**src/rtl/opcode_byte_assembler.sv**
```systemverilog
// opcode_byte_assembler: packs 8-byte host link frames into
// Opcode_st words held behind a valid/ready output register.

package Opcode_p;

    typedef struct packed {
        logic [7:0]  flags;
        logic [11:0] arg4;
        logic [11:0] arg3;
        logic [11:0] arg2;
        logic [11:0] arg1;
        logic [7:0]  op;
    } Opcode_st;

endpackage

module opcode_byte_assembler
    import Opcode_p::*;
#(
    parameter int TIMEOUT_CYCLES = 1000,
    parameter int MAX_OP         = 3
) (
    input  logic       clk,
    input  logic       reset,
    input  logic [7:0] in_data,
    input  logic       in_valid,
    output logic       in_ready,
    output Opcode_st   opcode,
    output logic       out_valid,
    input  logic       out_ready,
    output logic       err_bad_op,
    output logic       err_timeout
);

    localparam int            TW       = $clog2(TIMEOUT_CYCLES + 1);
    localparam logic [TW-1:0] TMO_LIM  = TW'(TIMEOUT_CYCLES);
    localparam logic [TW-1:0] TMO_ONE  = TW'(1);
    localparam logic [7:0]    MAX_OP_B = 8'(MAX_OP);
    localparam logic [2:0]    LAST     = 3'd7;

    logic [2:0]    cnt_q, cnt_d;
    logic [55:0]   hold_q, hold_d;
    Opcode_st      opcode_q, opcode_d;
    logic          out_valid_q, out_valid_d;
    logic [TW-1:0] timer_q, timer_d;
    logic          err_bad_op_q, err_bad_op_d;
    logic          err_timeout_q, err_timeout_d;

    logic          accept;
    logic [TW-1:0] timer_inc;

    // The last byte may only land when the output slot is free or freeing.
    assign in_ready = (cnt_q != LAST) || !out_valid_q || out_ready;
    assign accept   = in_valid && in_ready;
    assign timer_inc = timer_q + TMO_ONE;

    assign opcode      = opcode_q;
    assign out_valid   = out_valid_q;
    assign err_bad_op  = err_bad_op_q;
    assign err_timeout = err_timeout_q;

    // Frame assembly, op check, output handshake and idle timeout.
    always_comb begin
        cnt_d         = cnt_q;
        hold_d        = hold_q;
        opcode_d      = opcode_q;
        out_valid_d   = out_valid_q;
        timer_d       = timer_q;
        err_bad_op_d  = 1'b0;
        err_timeout_d = 1'b0;

        if (out_valid_q && out_ready) begin
            out_valid_d = 1'b0;
        end

        if (accept) begin
            timer_d = '0;
            if (cnt_q != LAST) begin
                hold_d[{cnt_q, 3'b000} +: 8] = in_data;
                cnt_d = cnt_q + 3'd1;
            end else begin
                cnt_d = '0;
                if (hold_q[7:0] <= MAX_OP_B) begin
                    opcode_d    = Opcode_st'({in_data, hold_q});
                    out_valid_d = 1'b1;
                end else begin
                    err_bad_op_d = 1'b1;
                end
            end
        end else if (cnt_q == 3'd0) begin
            timer_d = '0;
        end else if (in_ready) begin
            if (timer_inc == TMO_LIM) begin
                cnt_d         = '0;
                timer_d       = '0;
                err_timeout_d = 1'b1;
            end else begin
                timer_d = timer_inc;
            end
        end
    end

    // State registers with synchronous reset.
    always_ff @(posedge clk) begin
        if (reset) begin
            cnt_q         <= '0;
            hold_q        <= '0;
            opcode_q      <= '0;
            out_valid_q   <= 1'b0;
            timer_q       <= '0;
            err_bad_op_q  <= 1'b0;
            err_timeout_q <= 1'b0;
        end else begin
            cnt_q         <= cnt_d;
            hold_q        <= hold_d;
            opcode_q      <= opcode_d;
            out_valid_q   <= out_valid_d;
            timer_q       <= timer_d;
            err_bad_op_q  <= err_bad_op_d;
            err_timeout_q <= err_timeout_d;
        end
    end

endmodule

```
**config.mk**
```make
export PLATFORM = asap7
export DESIGN_NAME = opcode_byte_assembler
export DESIGN_NICKNAME = d
export VERILOG_FILES = /design/src/rtl/opcode_byte_assembler.sv
export SDC_FILE = /design/constraint.sdc
export NUM_CORES = 1
export LEC_CHECK = 0
export BUFFER_PORTS_ARGS = -buffer_cell BUFx2_ASAP7_75t_R
export CAP_MARGIN = 10
export CORE_ASPECT_RATIO = 1.5
export CORE_MARGIN = 1
export CORE_UTILIZATION = 55
export CORNER = BC
export CTS_CLUSTER_SIZE = 24
export DETAILED_ROUTE_END_ITERATION = 8
export PLACE_DENSITY = 0.78
export SYNTH_ARGS = -nofsm -noshare
export SYNTH_HDL_FRONTEND = slang
export SYNTH_SLANG_ARGS = --single-unit
```
**constraint.sdc**
```tcl
# times in ps, capacitances in fF
create_clock -name clk -period 280 [get_ports clk]
set_input_delay 84 -clock clk [delete_from_list [all_inputs] [get_ports clk]]
set_output_delay 84 -clock clk [all_outputs]
set_load 1 [all_outputs]
```
==> summary.txt, run 1 <==
Routing
  – Final WL: 1490 um
  – ANT nets after route: 0
  – Residual DRC: 0
  – Via density per instance: 6.69
  – Drt pass-1 iters: 4
  – Vias post-DR: 5436
  – DRT iter0 DRCs: 183
  – WL/cell: 1.84 um

Placement
  – Hpwl dp: 1030 um
  – Placed Cells: 776
  – GPL Wtd Cong: 0.532
  – PortBufs: 79
  – Setup WS pre-CTS: 17.2 ps

Global route
  – Pin count of the biggest net entering global routing: 55
  – Grt M2 use: 0.188
  – GRT Overall Usage: 0.0924
  – GR Util M3: 0.197
  – Most Crowded Layer GR: M3
  – Vias in the first global route: 5141
  – Global-route wire length before repair: 2390 um
  – M4 usage: 0.0324
  – Grt total ovfl: 0

Critical path
  – CP startpoint: cnt_q[2]$_SDFFE_PP0P_
  – Crit end category: output pin
  – WP data arrival: 186 ps
  – Crit start category: register
  – Critical Path Fanout Max: 7
  – RR Startpoint: cnt_q[2]$_SDFFE_PP0P_
  – Data required, critical path: 196 ps
  – Crit-path cells: INVx2 -> AND5x2 -> INVx3 -> BUFx2
  – Worst Path Class, Setup: register to output pin
  – CP max stage cell: DFFHQNx2
  – Max stage delay on crit path: 47 ps

CTS
  – Clock sink count: 136
  – Max H-tree Level: 4
  – CTS buffer count: 17
  – CTS Root Buffer Type: BUFx4
  – TritonCTS clock tree: built
  – Worst skew pair latency: 61 ps
  – Clk buf depth: 2
  – Clk pin slew, worst setup/hold paths: 13 ps

Logic synthesis
  – Mapped Nets: 635
  – Asr flop ratio synth: 0
  – Synth warnings: 1
  – Top FF cell, synth: DFFHQNx1
  – Compound-cell area share of the yosys netlist: 0.255
  – Sequential cell area fraction in the yosys report: 0.488
  – Synth Cell Area: 81.3 um2
  – Xor and xnor area share after synthesis: 0.0118
  – Post-synthesis cell type count: 30
  – Simple-Gate Fraction of Synth Area: 0.127
  – Adder-cell share of the synthesized area: 0
  – Yosys reg bits: 136
  – Gate Count Post-Synth: 623
  – Mapped Avg Cell Area: 0.131 um2
  – Largest family of logic cells by synthesized area: compound AO/OA/AOI/OAI gates

Final layout
  – Non-Filler Instances: 812
  – N_diodes: 0
  – Layout Nets: 703
  – Fraction of layout cells with a size suffix above 1: 0.391
  – Fin util: 0.657
  – Layout area overhead: 16.4%

Floorplanning
  – Initial Util: 0.565
  – FP Rows: 54
  – Core area: 144 um2
  – DIE HEIGHT: 16.9 um
  – Io pins: 80
  – Die footprint: 202 um2
  – Die width: 11.9 um

Timing
  – Period Utilization, post-route: 0.964
  – Setup tns final: 0 ps
  – Slew Limit Fails: 0
  – Final worst slack: 10.2 ps
  – Final hold slack: 36.9 ps
  – Tmin final: 270 ps
  – RSZ-0062 raised after global routing: no
  – Slew of the pin with the lowest slew margin: 105 ps
  – Endpoints failing hold: 0
  – Final setup fails: 0
  – Max_slew headroom: 0.672
  – Fmax: 3710 MHz
  – Clock Skews: 3.62 ps

Worst hold path
  – Hold Startpoint: reset
  – HP Class: input pin to register

Status
  – Outcome: completed

Power and ir drop
  – Pleak: 65.3 nW
  – Power Density: 18500 mW/mm2
  – Worst IR Drop VDD: 7630 uV

Flow run
  – Max cap viols: 0
-- routing by layer --
metal | vias to the layer above | wire length [um]
M1 | 2198 | -
M2 | 2851 | 502
M3 | 312 | 787
M4 | 75 | 143
M5 | 0 | 58
M6 | 0 | 0
M7 | - | 0
-- power by group --
group / total, mW / internal (mW) / leakage, nW / switching [mW]
logic: 0.0898 / 0.0317 / 36.8 / 0.0581
registers: 0.757 / 0.749 / 22.5 / 0.00766
clock network: 0.907 / 0.603 / 5.99 / 0.304
-- timing repair --
action	in CTS	in global routing
hold buffers	0	0
gates resized for setup	3	1
setup endpoints to repair	1	1
setup buffers	1	3
-- worst max-delay path, delay by kind of cell (launching register included) --
kind / cells / cell delay [ps]
buffers and inverters: 3 / 38
and+or+nand+nor: 1 / 38
DFF: 1 / 47
-- cell usage in the layout, fill, tap and decap left out, types with 2 or more instances in the layout --
master / count
AND2x2: 6
AND3x1: 13
AND4x1: 4
AND5x2: 2
AO21x1: 65
AOI211x1: 2
AOI21x1: 2
BUFx10: 16
BUFx12: 4
BUFx2: 81
BUFx24: 3
BUFx3: 13
BUFx6f: 5
DFFHQNx1: 133
DFFHQNx2: 3
INVx1: 126
INVx2: 4
INVx3: 4
NAND2x1: 60
NOR2x1: 9
OA211x2: 115
OA21x2: 4
OAI21x1: 2
OR2x2: 3
OR3x1: 3
OR4x1: 6
XNOR2x2: 5
-- registers in the layout (all words and copies together), names as in the netlist --
signal / cells
err_bad_op: 1
out_valid: 1
cnt_q: 3
opcode: 64
timer_q: 10
hold_q: 56
err_timeout: 1
-- area by class of cell --
class                           instances  area (um2)
Clock buffer                           27        5.88
Inverter                              131        5.82
Fill cell                             699        49.4
Tap cell                              108        3.15
Timing Repair Buffer                   97        7.63
Clock inverter                          5       0.437
Multi-Input combinational cell        308        32.1
Sequential cell                       136        39.7
-- logic make-up after synthesis --
logic type                after synthesis
AOI/OAI and AO/OA                     192
xor gates and xnor gates                6
buffers and inverters                 179
DFF                                   136
and+or+nand+nor                       110
-- metrics by stage --
stage | instance area [um2] | total power, mW
finish | 94.7 | 1.75
global route | 94.7 | 1.78
CTS | 94.4 | 1.76
detailed placement | 88.0 | 0.867
global placement | 88.0 | 0.865
floorplan | 81.3 | 0.854
-- cells in the mapped netlist, types with 2 or more instances --
library cell / number / area, um2
NAND2x1: 60 / 5.25
AND4x1: 4 / 0.408
OR4x1: 6 / 0.612
BUFx3: 6 / 0.525
OAI21x1: 2 / 0.233
BUFx2: 39 / 2.84
OR3x1: 3 / 0.262
DFFHQNx1: 136 / 39.7
NOR2x1: 9 / 0.787
AOI21x1: 2 / 0.233
OA211x2: 115 / 13.4
AO21x1: 65 / 5.69
OA21x2: 4 / 0.408
OR2x2: 3 / 0.262
INVx2: 2 / 0.117
AND2x2: 6 / 0.525
AND5x2: 2 / 0.583
INVx1: 128 / 5.60
AND3x1: 13 / 1.14
AOI211x1: 2 / 0.350
XNOR2x2: 5 / 0.802
BUFx6f: 3 / 0.437
-- final timing paths --
path,depth (start not counted),end,slack [ps]
hold / removal,2,out_valid$_SDFF_PP0_,37
hold reg to reg,1,opcode[6]$_SDFFE_PP0P_,38
setup reg to reg,7,opcode[7]$_SDFFE_PP0P_,59
setup / recovery,4,in_ready,10
(Power assumes the default switching activity.)
==> run 2: changes to the inputs <==
- CORE_UTILIZATION: 55 -> 58
- PLACE_DENSITY: 0.78 -> 0.86
==> summary.txt, run 2 (synthesis results as in run 1) <==
Status
  – Outcome: completed (unchanged)

Placement
  – Setup WS pre-CTS: 12.5 ps (was 17.2 ps)
  – GPL Wtd Cong: 0.547 (was 0.532)
  – Hpwl dp: 1030 um (about the same)
  – PortBufs: 79 (unchanged)

Global route
  – Global-route wire length before repair: 2480 um (was 2390 um)
  – Grt total ovfl: 0 (unchanged)
  – GRT Overall Usage: 0.0989 (was 0.0924)
  – Pin count of the biggest net entering global routing: 50 (was 55)
  – Vias in the first global route: 5262 (was 5141)

CTS
  – Clk buf depth: 2 (unchanged)
  – CTS buffer count: 17 (unchanged)
  – Clk pin slew, worst setup/hold paths: 12 ps (was 13 ps)
  – Worst skew pair latency: 62 ps (was 61 ps)
  – CTS Root Buffer Type: BUFx4 (unchanged)
  – Max H-tree Level: 4 (unchanged)
  – TritonCTS clock tree: built (unchanged)
  – Clock sink count: 136 (unchanged)

Routing
  – M4 Wirelength: 154 um (was 143 um)
  – Residual DRC: 0 (unchanged)
  – Vias post-DR: 5649 (was 5436)
  – Drt pass-1 iters: 4 (unchanged)
  – ANT nets after route: 0 (unchanged)
  – M2 wire length: 516 um (was 502 um)
  – Via density per instance: 6.96 (was 6.69)
  – Final WL: 1530 um (was 1490 um)
  – DRT iter0 DRCs: 162 (was 183)
  – WL/cell: 1.88 um (was 1.84 um)
  – Routed M3 length: 814 um (was 787 um)

Final layout
  – Commonest non-fill, non-tap cell in the layout: DFFHQNx1 (unchanged)
  – FILL cells: 648 (was 699)
  – Layout Nets: 705 (was 703)
  – Fin util: 0.687 (was 0.657)
  – Max reg flops: 64 (unchanged)
  – Fraction of layout cells with a size suffix above 1: 0.392 (was 0.391)
  – Most frequent cells in the layout: DFFHQNx1 (133), INVx1 (126), OA211x2 (115) (unchanged)
  – N_diodes: 0 (unchanged)
  – Layout area overhead: 16.1% (was 16.4%)

Power and ir drop
  – Seq pwr share: 0.447 (was 0.432)
  – Pleak: 65.2 nW (was 65.3 nW)
  – Clock share of power: 0.499 (was 0.517)
  – Switching part of the total: 0.220 (was 0.211)
  – Worst IR Drop VDD: 8060 uV (was 7630 uV)
  – Power Internal: 1.32 mW (was 1.38 mW)
  – Comb power frac: 0.055 (was 0.051)
  – Power Density: 18000 mW/mm2 (was 18500 mW/mm2)
  – Sw Pwr: 0.374 mW (was 0.370 mW)

Timing
  – Tmin final: 274 ps (was 270 ps)
  – Final worst slack: 5.57 ps (was 10.2 ps)
  – Fmax: 3640 MHz (was 3710 MHz)
  – Max_slew headroom: 0.670 (was 0.672)
  – Period Utilization, post-route: 0.980 (was 0.964)
  – Endpoints failing hold: 0 (unchanged)
  – Slew Limit Fails: 0 (unchanged)
  – Slew of the pin with the lowest slew margin: 105 ps (about the same)
  – Final setup fails: 0 (unchanged)
  – Clock Skews: 5.56 ps (was 3.62 ps)

Critical path
  – Crit-path cells: INVx2 -> AND5x2 -> INVx3 -> BUFx2 (unchanged)
  – Worst-case reg-to-reg path depth: 7 (unchanged)
  – CP max stage cell: DFFHQNx2 (unchanged)
  – Worst Path Class, Setup: register to output pin (unchanged)
  – Data required, critical path: 196 ps (about the same)
  – Cell family with most CP delay: flip-flops (unchanged)
  – Reg-to-Reg End: opcode[4]$_SDFFE_PP0P_ (was opcode[7]$_SDFFE_PP0P_)
  – RR Startpoint: cnt_q[1]$_SDFFE_PP0P_ (was cnt_q[2]$_SDFFE_PP0P_)
  – WP data arrival: 190 ps (was 186 ps)
  – Critical Path Fanout Max: 7 (unchanged)
  – Crit end category: output pin (unchanged)
  – Worst Path Buf+Inv: 3 (unchanged)
  – Worst reg2reg setup slack: 47 ps (was 59 ps)
  – Max stage delay on crit path: 53 ps (was 47 ps)
  – Crit start category: register (unchanged)

Floorplanning
  – Initial Util: 0.591 (was 0.565)
  – DIE HEIGHT: 16.5 um (was 16.9 um)
  – Io pins: 80 (unchanged)
  – Die footprint: 193 um2 (was 202 um2)
  – Core area: 138 um2 (was 144 um2)
  – Die width: 11.7 um (was 11.9 um)
  – FP Rows: 53 (was 54)

Worst hold path
  – HP Class: register to register (was input pin to register)
  – Hold Startpoint: opcode[7]$_SDFFE_PP0P_ (was reset)
  – Hold depth: 1 (was 2)
  – WHS Endpoint: opcode[7]$_SDFFE_PP0P_ (was out_valid$_SDFF_PP0_)

Flow run
  – Max cap viols: 0 (unchanged)
[run 2: layout make-up]
cell class / instances / area, um2 / share of cell area
well taps: 106 / 3.09 / 0.0327
multi-input cells: 308 / 32.1 / 0.340
inverters: 131 / 5.82 / 0.0616
repair buffers: 99 / 7.92 / 0.0838
flip-flops and latches: 136 / 39.7 / 0.420
clock buffers: 25 / 5.25 / 0.0556
clock inverters: 7 / 0.569 / 0.00602
[run 2: what timing repair did]
action                                  in CTS  in global routing
setup buffers                                0                  5
hold buffers                                 0                  0
endpoints found under the setup margin       1                  1
resized for setup                            3                  1
[run 2: power by group through the flow]
stage	clock network [mW]	logic [mW]	registers (mW)
after floorplan	0	0.0753	0.778
after global placement	0	0.0859	0.780
after detailed placement	0	0.0874	0.780
after CTS	0.847	0.0882	0.759
after global routing	0.867	0.0963	0.758
final	0.845	0.0927	0.758
[run 2: metrics by stage]
stage | instance area, um2 | std cells | hold slack [ps] | TNS, ps | power, mW
2_1_floorplan | 81.3 | 623 | 35.8 | 0 | 0.854
3_3_place_gp | 88.1 | 775 | 37.1 | 0 | 0.866
3_5_place_dp | 88.1 | 775 | 37.0 | 0 | 0.868
4_1_cts | 94.0 | 807 | 37.6 | 0 | 1.69
5_1_grt | 94.4 | 812 | 37.3 | -0.342 | 1.72
6_report | 94.4 | 812 | 37.4 | 0 | 1.70
[run 2: how the worst max path moves through the flow]
| stage | startpoint | endpoint | slack, ps | depth (start not counted) |
|---|---|---|---|---|
| finish | cnt_q[1]$_SDFFE_PP0P_ | in_ready | 6 | 4 |
| global route | cnt_q[1]$_SDFFE_PP0P_ | in_ready | -0.3 | 4 |
| CTS | cnt_q[1]$_SDFFE_PP0P_ | in_ready | 0.1 | 4 |
| detailed placement | out_ready | opcode[4]$_SDFFE_PP0P_ | 12 | 8 |
| global placement | out_ready | opcode[6]$_SDFFE_PP0P_ | 16 | 8 |
| floorplan | in_valid | hold_q[31]$_SDFFE_PP0P_ | 32 | 7 |
[run 2: metal layers]
layer	global-route usage	part of all wire	vias to the layer above
M1	-	-	2202
M2	0.204	0.34	3004
M3	0.217	0.53	381
M4	0.0308	0.10	62
M5	0.0266	0.029	0
M6	0	0	0
M7	0	0	-
==> run 3: changes to the inputs <==
- ABC_AREA: default -> 1
==> summary.txt, run 3 <==
CTS
  – CTS Root Buffer Type: BUFx4 (unchanged)
  – Hold buffer count at cts: 0 (unchanged)
  – CTS buffer count: 17 (unchanged)
  – Max H-tree Level: 4 (unchanged)
  – Worst skew pair latency: 61 ps (was 62 ps)
  – TritonCTS clock tree: built (unchanged)
  – Clock sink count: 136 (unchanged)
  – Post-CTS Setup Inserts: 0 (unchanged)
  – Clk buf depth: 2 (unchanged)
  – Clk pin slew, worst setup/hold paths: 11 ps (was 12 ps)

Logic synthesis
  – Post-synthesis cell type count: 29 (was 30)
  – Gate Count Post-Synth: 580 (was 623)
  – Synth Cell Area: 78.9 um2 (was 81.3 um2)
  – Top FF cell, synth: DFFHQNx1 (unchanged)
  – Most common cell in the netlist: DFFHQNx1 (unchanged)
  – Mapped Avg Cell Area: 0.136 um2 (was 0.131 um2)
  – Asr flop ratio synth: 0 (unchanged)
  – Synth top area share: 0.502 (was 0.488)
  – Sequential cell area fraction in the yosys report: 0.502 (was 0.488)
  – Synth warnings: 1 (unchanged)
  – Mapped Nets: 592 (was 635)
  – Synth area leaders: DFFHQNx1 (50%), AOI21x1 (9.5%), OA211x2 (8.4%) (was DFFHQNx1 (49%), OA211x2 (16%), AO21x1 (7.0%))
  – Post-synth top cells: DFFHQNx1 (136), INVx1 (84), NAND2x1 (75) (was DFFHQNx1 (136), INVx1 (128), OA211x2 (115))
  – Yosys reg bits: 136 (unchanged)
  – Largest area contributor in the netlist: DFFHQNx1 (unchanged)

Critical path
  – Worst Path Class, Setup: register to output pin (unchanged)
  – RR Startpoint: cnt_q[2]$_SDFFE_PP0P_ (was cnt_q[1]$_SDFFE_PP0P_)
  – Max stage delay on crit path: 50 ps (was 53 ps)
  – Cell family with most CP delay: flip-flops (unchanged)
  – WP data arrival: 187 ps (was 190 ps)
  – Crit start category: register (unchanged)
  – Worst reg2reg setup slack: 80 ps (was 47 ps)
  – Reg-to-Reg End: hold_q[18]$_SDFFE_PP0P_ (was opcode[4]$_SDFFE_PP0P_)
  – Critical Path Fanout Max: 9 (was 7)
  – Data required, critical path: 196 ps (about the same)
  – Worst Path Buf+Inv: 2 (was 3)
  – Crit-path cells: INVx1 -> NAND3x2 -> BUFx2 (was INVx2 -> AND5x2 -> INVx3 -> BUFx2)
  – CP max stage cell: DFFHQNx1 (was DFFHQNx2)
  – Crit end category: output pin (unchanged)
  – Worst-case reg-to-reg path depth: 4 (was 7)

Final layout
  – FF/Latch Area: 39.7 um2 (about the same)
  – Max reg flops: 64 (unchanged)
  – N_diodes: 0 (unchanged)
  – Commonest non-fill, non-tap cell in the layout: DFFHQNx1 (unchanged)
  – Layout area overhead: 16.5% (was 16.1%)
  – Fraction of layout cells with a size suffix above 1: 0.304 (was 0.392)
  – Layout Nets: 663 (was 705)
  – FILL cells: 618 (was 648)
  – Most frequent cells in the layout: DFFHQNx1 (135), INVx1 (84), BUFx2 (83) (was DFFHQNx1 (133), INVx1 (126), OA211x2 (115))
  – Multi-input logic area: 32.6 um2 (was 32.1 um2)

Worst hold path
  – Hold depth: 1 (unchanged)
  – WHS Endpoint: opcode[24]$_SDFFE_PP0P_ (was opcode[7]$_SDFFE_PP0P_)
  – Hold Startpoint: opcode[24]$_SDFFE_PP0P_ (was opcode[7]$_SDFFE_PP0P_)
  – HP Class: register to register (unchanged)

Global route
  – Global-route wire length before repair: 2300 um (was 2480 um)
  – Grt total ovfl: 0 (unchanged)
  – GRT Overall Usage: 0.0943 (was 0.0989)
  – Vias in the first global route: 5032 (was 5262)
  – Pin count of the biggest net entering global routing: 55 (was 50)

Timing
  – RSZ-0062 raised after global routing: no
  – Setup tns final: 0 ps (unchanged)
  – Final setup fails: 0 (unchanged)
  – Fmax: 3690 MHz (was 3640 MHz)
  – Max_slew headroom: 0.665 (was 0.670)
  – Period Utilization, post-route: 0.968 (was 0.980)
  – Clock Skews: 3.35 ps (was 5.56 ps)
  – Slew Limit Fails: 0 (unchanged)
  – Slew of the pin with the lowest slew margin: 107 ps (was 105 ps)
  – Tmin final: 271 ps (was 274 ps)
  – Endpoints failing hold: 0 (unchanged)

Floorplanning
  – Core area: 133 um2 (was 138 um2)
  – FP Rows: 52 (was 53)
  – Die footprint: 188 um2 (was 193 um2)
  – Initial Util: 0.595 (was 0.591)
  – Die width: 11.5 um (was 11.7 um)
  – DIE HEIGHT: 16.3 um (was 16.5 um)
  – Io pins: 80 (unchanged)

Power and ir drop
  – Final Power: 1.71 mW (was 1.70 mW)
  – Worst IR Drop VDD: 6210 uV (was 8060 uV)
  – Switching part of the total: 0.202 (was 0.220)
  – Power Density: 18500 mW/mm2 (was 18000 mW/mm2)
  – Sw Pwr: 0.345 mW (was 0.374 mW)
  – Clock share of power: 0.505 (was 0.499)
  – Comb power frac: 0.050 (was 0.055)
  – Power Internal: 1.36 mW (was 1.32 mW)
  – Seq pwr share: 0.445 (was 0.447)
  – Pleak: 56.3 nW (was 65.2 nW)

Routing
  – ANT nets after route: 0 (unchanged)
  – WL/cell: 1.83 um (was 1.88 um)
  – DRT iter0 DRCs: 91 (was 162)
  – Via density per instance: 6.63 (was 6.96)
  – Residual DRC: 0 (unchanged)
  – Final WL: 1410 um (was 1530 um)
  – Vias post-DR: 5091 (was 5649)
  – Drt pass-1 iters: 3 (was 4)

Placement
  – PortBufs: 79 (unchanged)
  – Hpwl dp: 979 um (was 1030 um)
  – GPL Wtd Cong: 0.590 (was 0.547)

Status
  – Outcome: completed (unchanged)

Flow run
  – Max cap viols: 0 (unchanged)
==> run 3: cell count changes after synthesis, moves of 3 or more <==
| cell | before | now |
|---|---|---|
| AND2x2 | 6 | 9 |
| AO21x1 | 65 | 57 |
| AOI21x1 | 2 | 64 |
| BUFx2 | 39 | 26 |
| INVx1 | 128 | 84 |
| NAND2x1 | 60 | 75 |
| NOR2x1 | 9 | 15 |
| OA211x2 | 115 | 57 |
| OAI21x1 | 2 | 9 |
| OR4x1 | 6 | 2 |
| XNOR2x2 | 5 | 0 |
==> run 3: repair_timing <==
item,in CTS,in global routing
resized for setup,0,1
endpoints found under the hold margin,0,0
setup endpoints to repair,0,1
==> run 3: per-stage QoR <==
step	cells	setup WS [ps]	hold WS, ps	area (um2)	util
global placement	736	34.0	36.0	86.0	0.648
global route	768	0.637	36.8	92.0	0.693
finish	768	9.01	36.3	92.0	0.693
CTS	768	3.35	36.5	91.9	0.693
detailed placement	736	28.8	36.2	86.0	0.648
floorplan	580	64.6	35.1	78.9	-
==> run 3: layout make-up <==
cell class	count	share of cell area
well taps	104	0.0330
repair buffers	87	0.0734
clock inverters	2	0.00159
flip-flops and latches	136	0.431
multi-input cells	321	0.355
clock buffers	30	0.0633
inverters	88	0.0427
==> run 3: cells by family after synthesis <==
| kind of cell | after synthesis | synth area share |
|---|---|---|
| AOI/OAI and AO/OA | 191 | 0.260 |
| buffers and inverters | 123 | 0.0844 |
| DFF | 136 | 0.502 |
| and+or+nand+nor | 130 | 0.153 |
==> run 3: worst max-delay path by stage <==
stage                          start                       to  depth (start not counted)
4_1_cts        cnt_q[0]$_SDFFE_PP0P_                 in_ready                          3
5_1_grt        cnt_q[2]$_SDFFE_PP0P_                 in_ready                          3
3_3_place_gp                in_valid  opcode[24]$_SDFFE_PP0P_                          7
6_report       cnt_q[2]$_SDFFE_PP0P_                 in_ready                          3
2_1_floorplan              out_ready  opcode[58]$_SDFFE_PP0P_                          7
3_5_place_dp                in_valid  opcode[59]$_SDFFE_PP0P_                          8
==> run 3: per-layer routing <==
| layer | GRT usage | vias up | share of wire | wire length [um] |
|---|---|---|---|---|
| M1 | - | 2052 | - | - |
| M2 | 0.189 | 2697 | 0.34 | 480 |
| M3 | 0.205 | 272 | 0.54 | 754 |
| M4 | 0.0298 | 70 | 0.082 | 115 |
| M5 | 0.0347 | 0 | 0.038 | 54 |
| M6 | 0 | 0 | 0 | 0 |
| M7 | 0 | - | 0 | 0 |
==> run 3: power by group through the flow <==
stage | clock network [mW] | registers (mW) | logic, mW
final | 0.861 | 0.759 | 0.0858
after global routing | 0.885 | 0.759 | 0.0897
after CTS | 0.863 | 0.759 | 0.0855
after detailed placement | 0 | 0.781 | 0.0850
after global placement | 0 | 0.780 | 0.0840
after floorplan | 0 | 0.779 | 0.0726
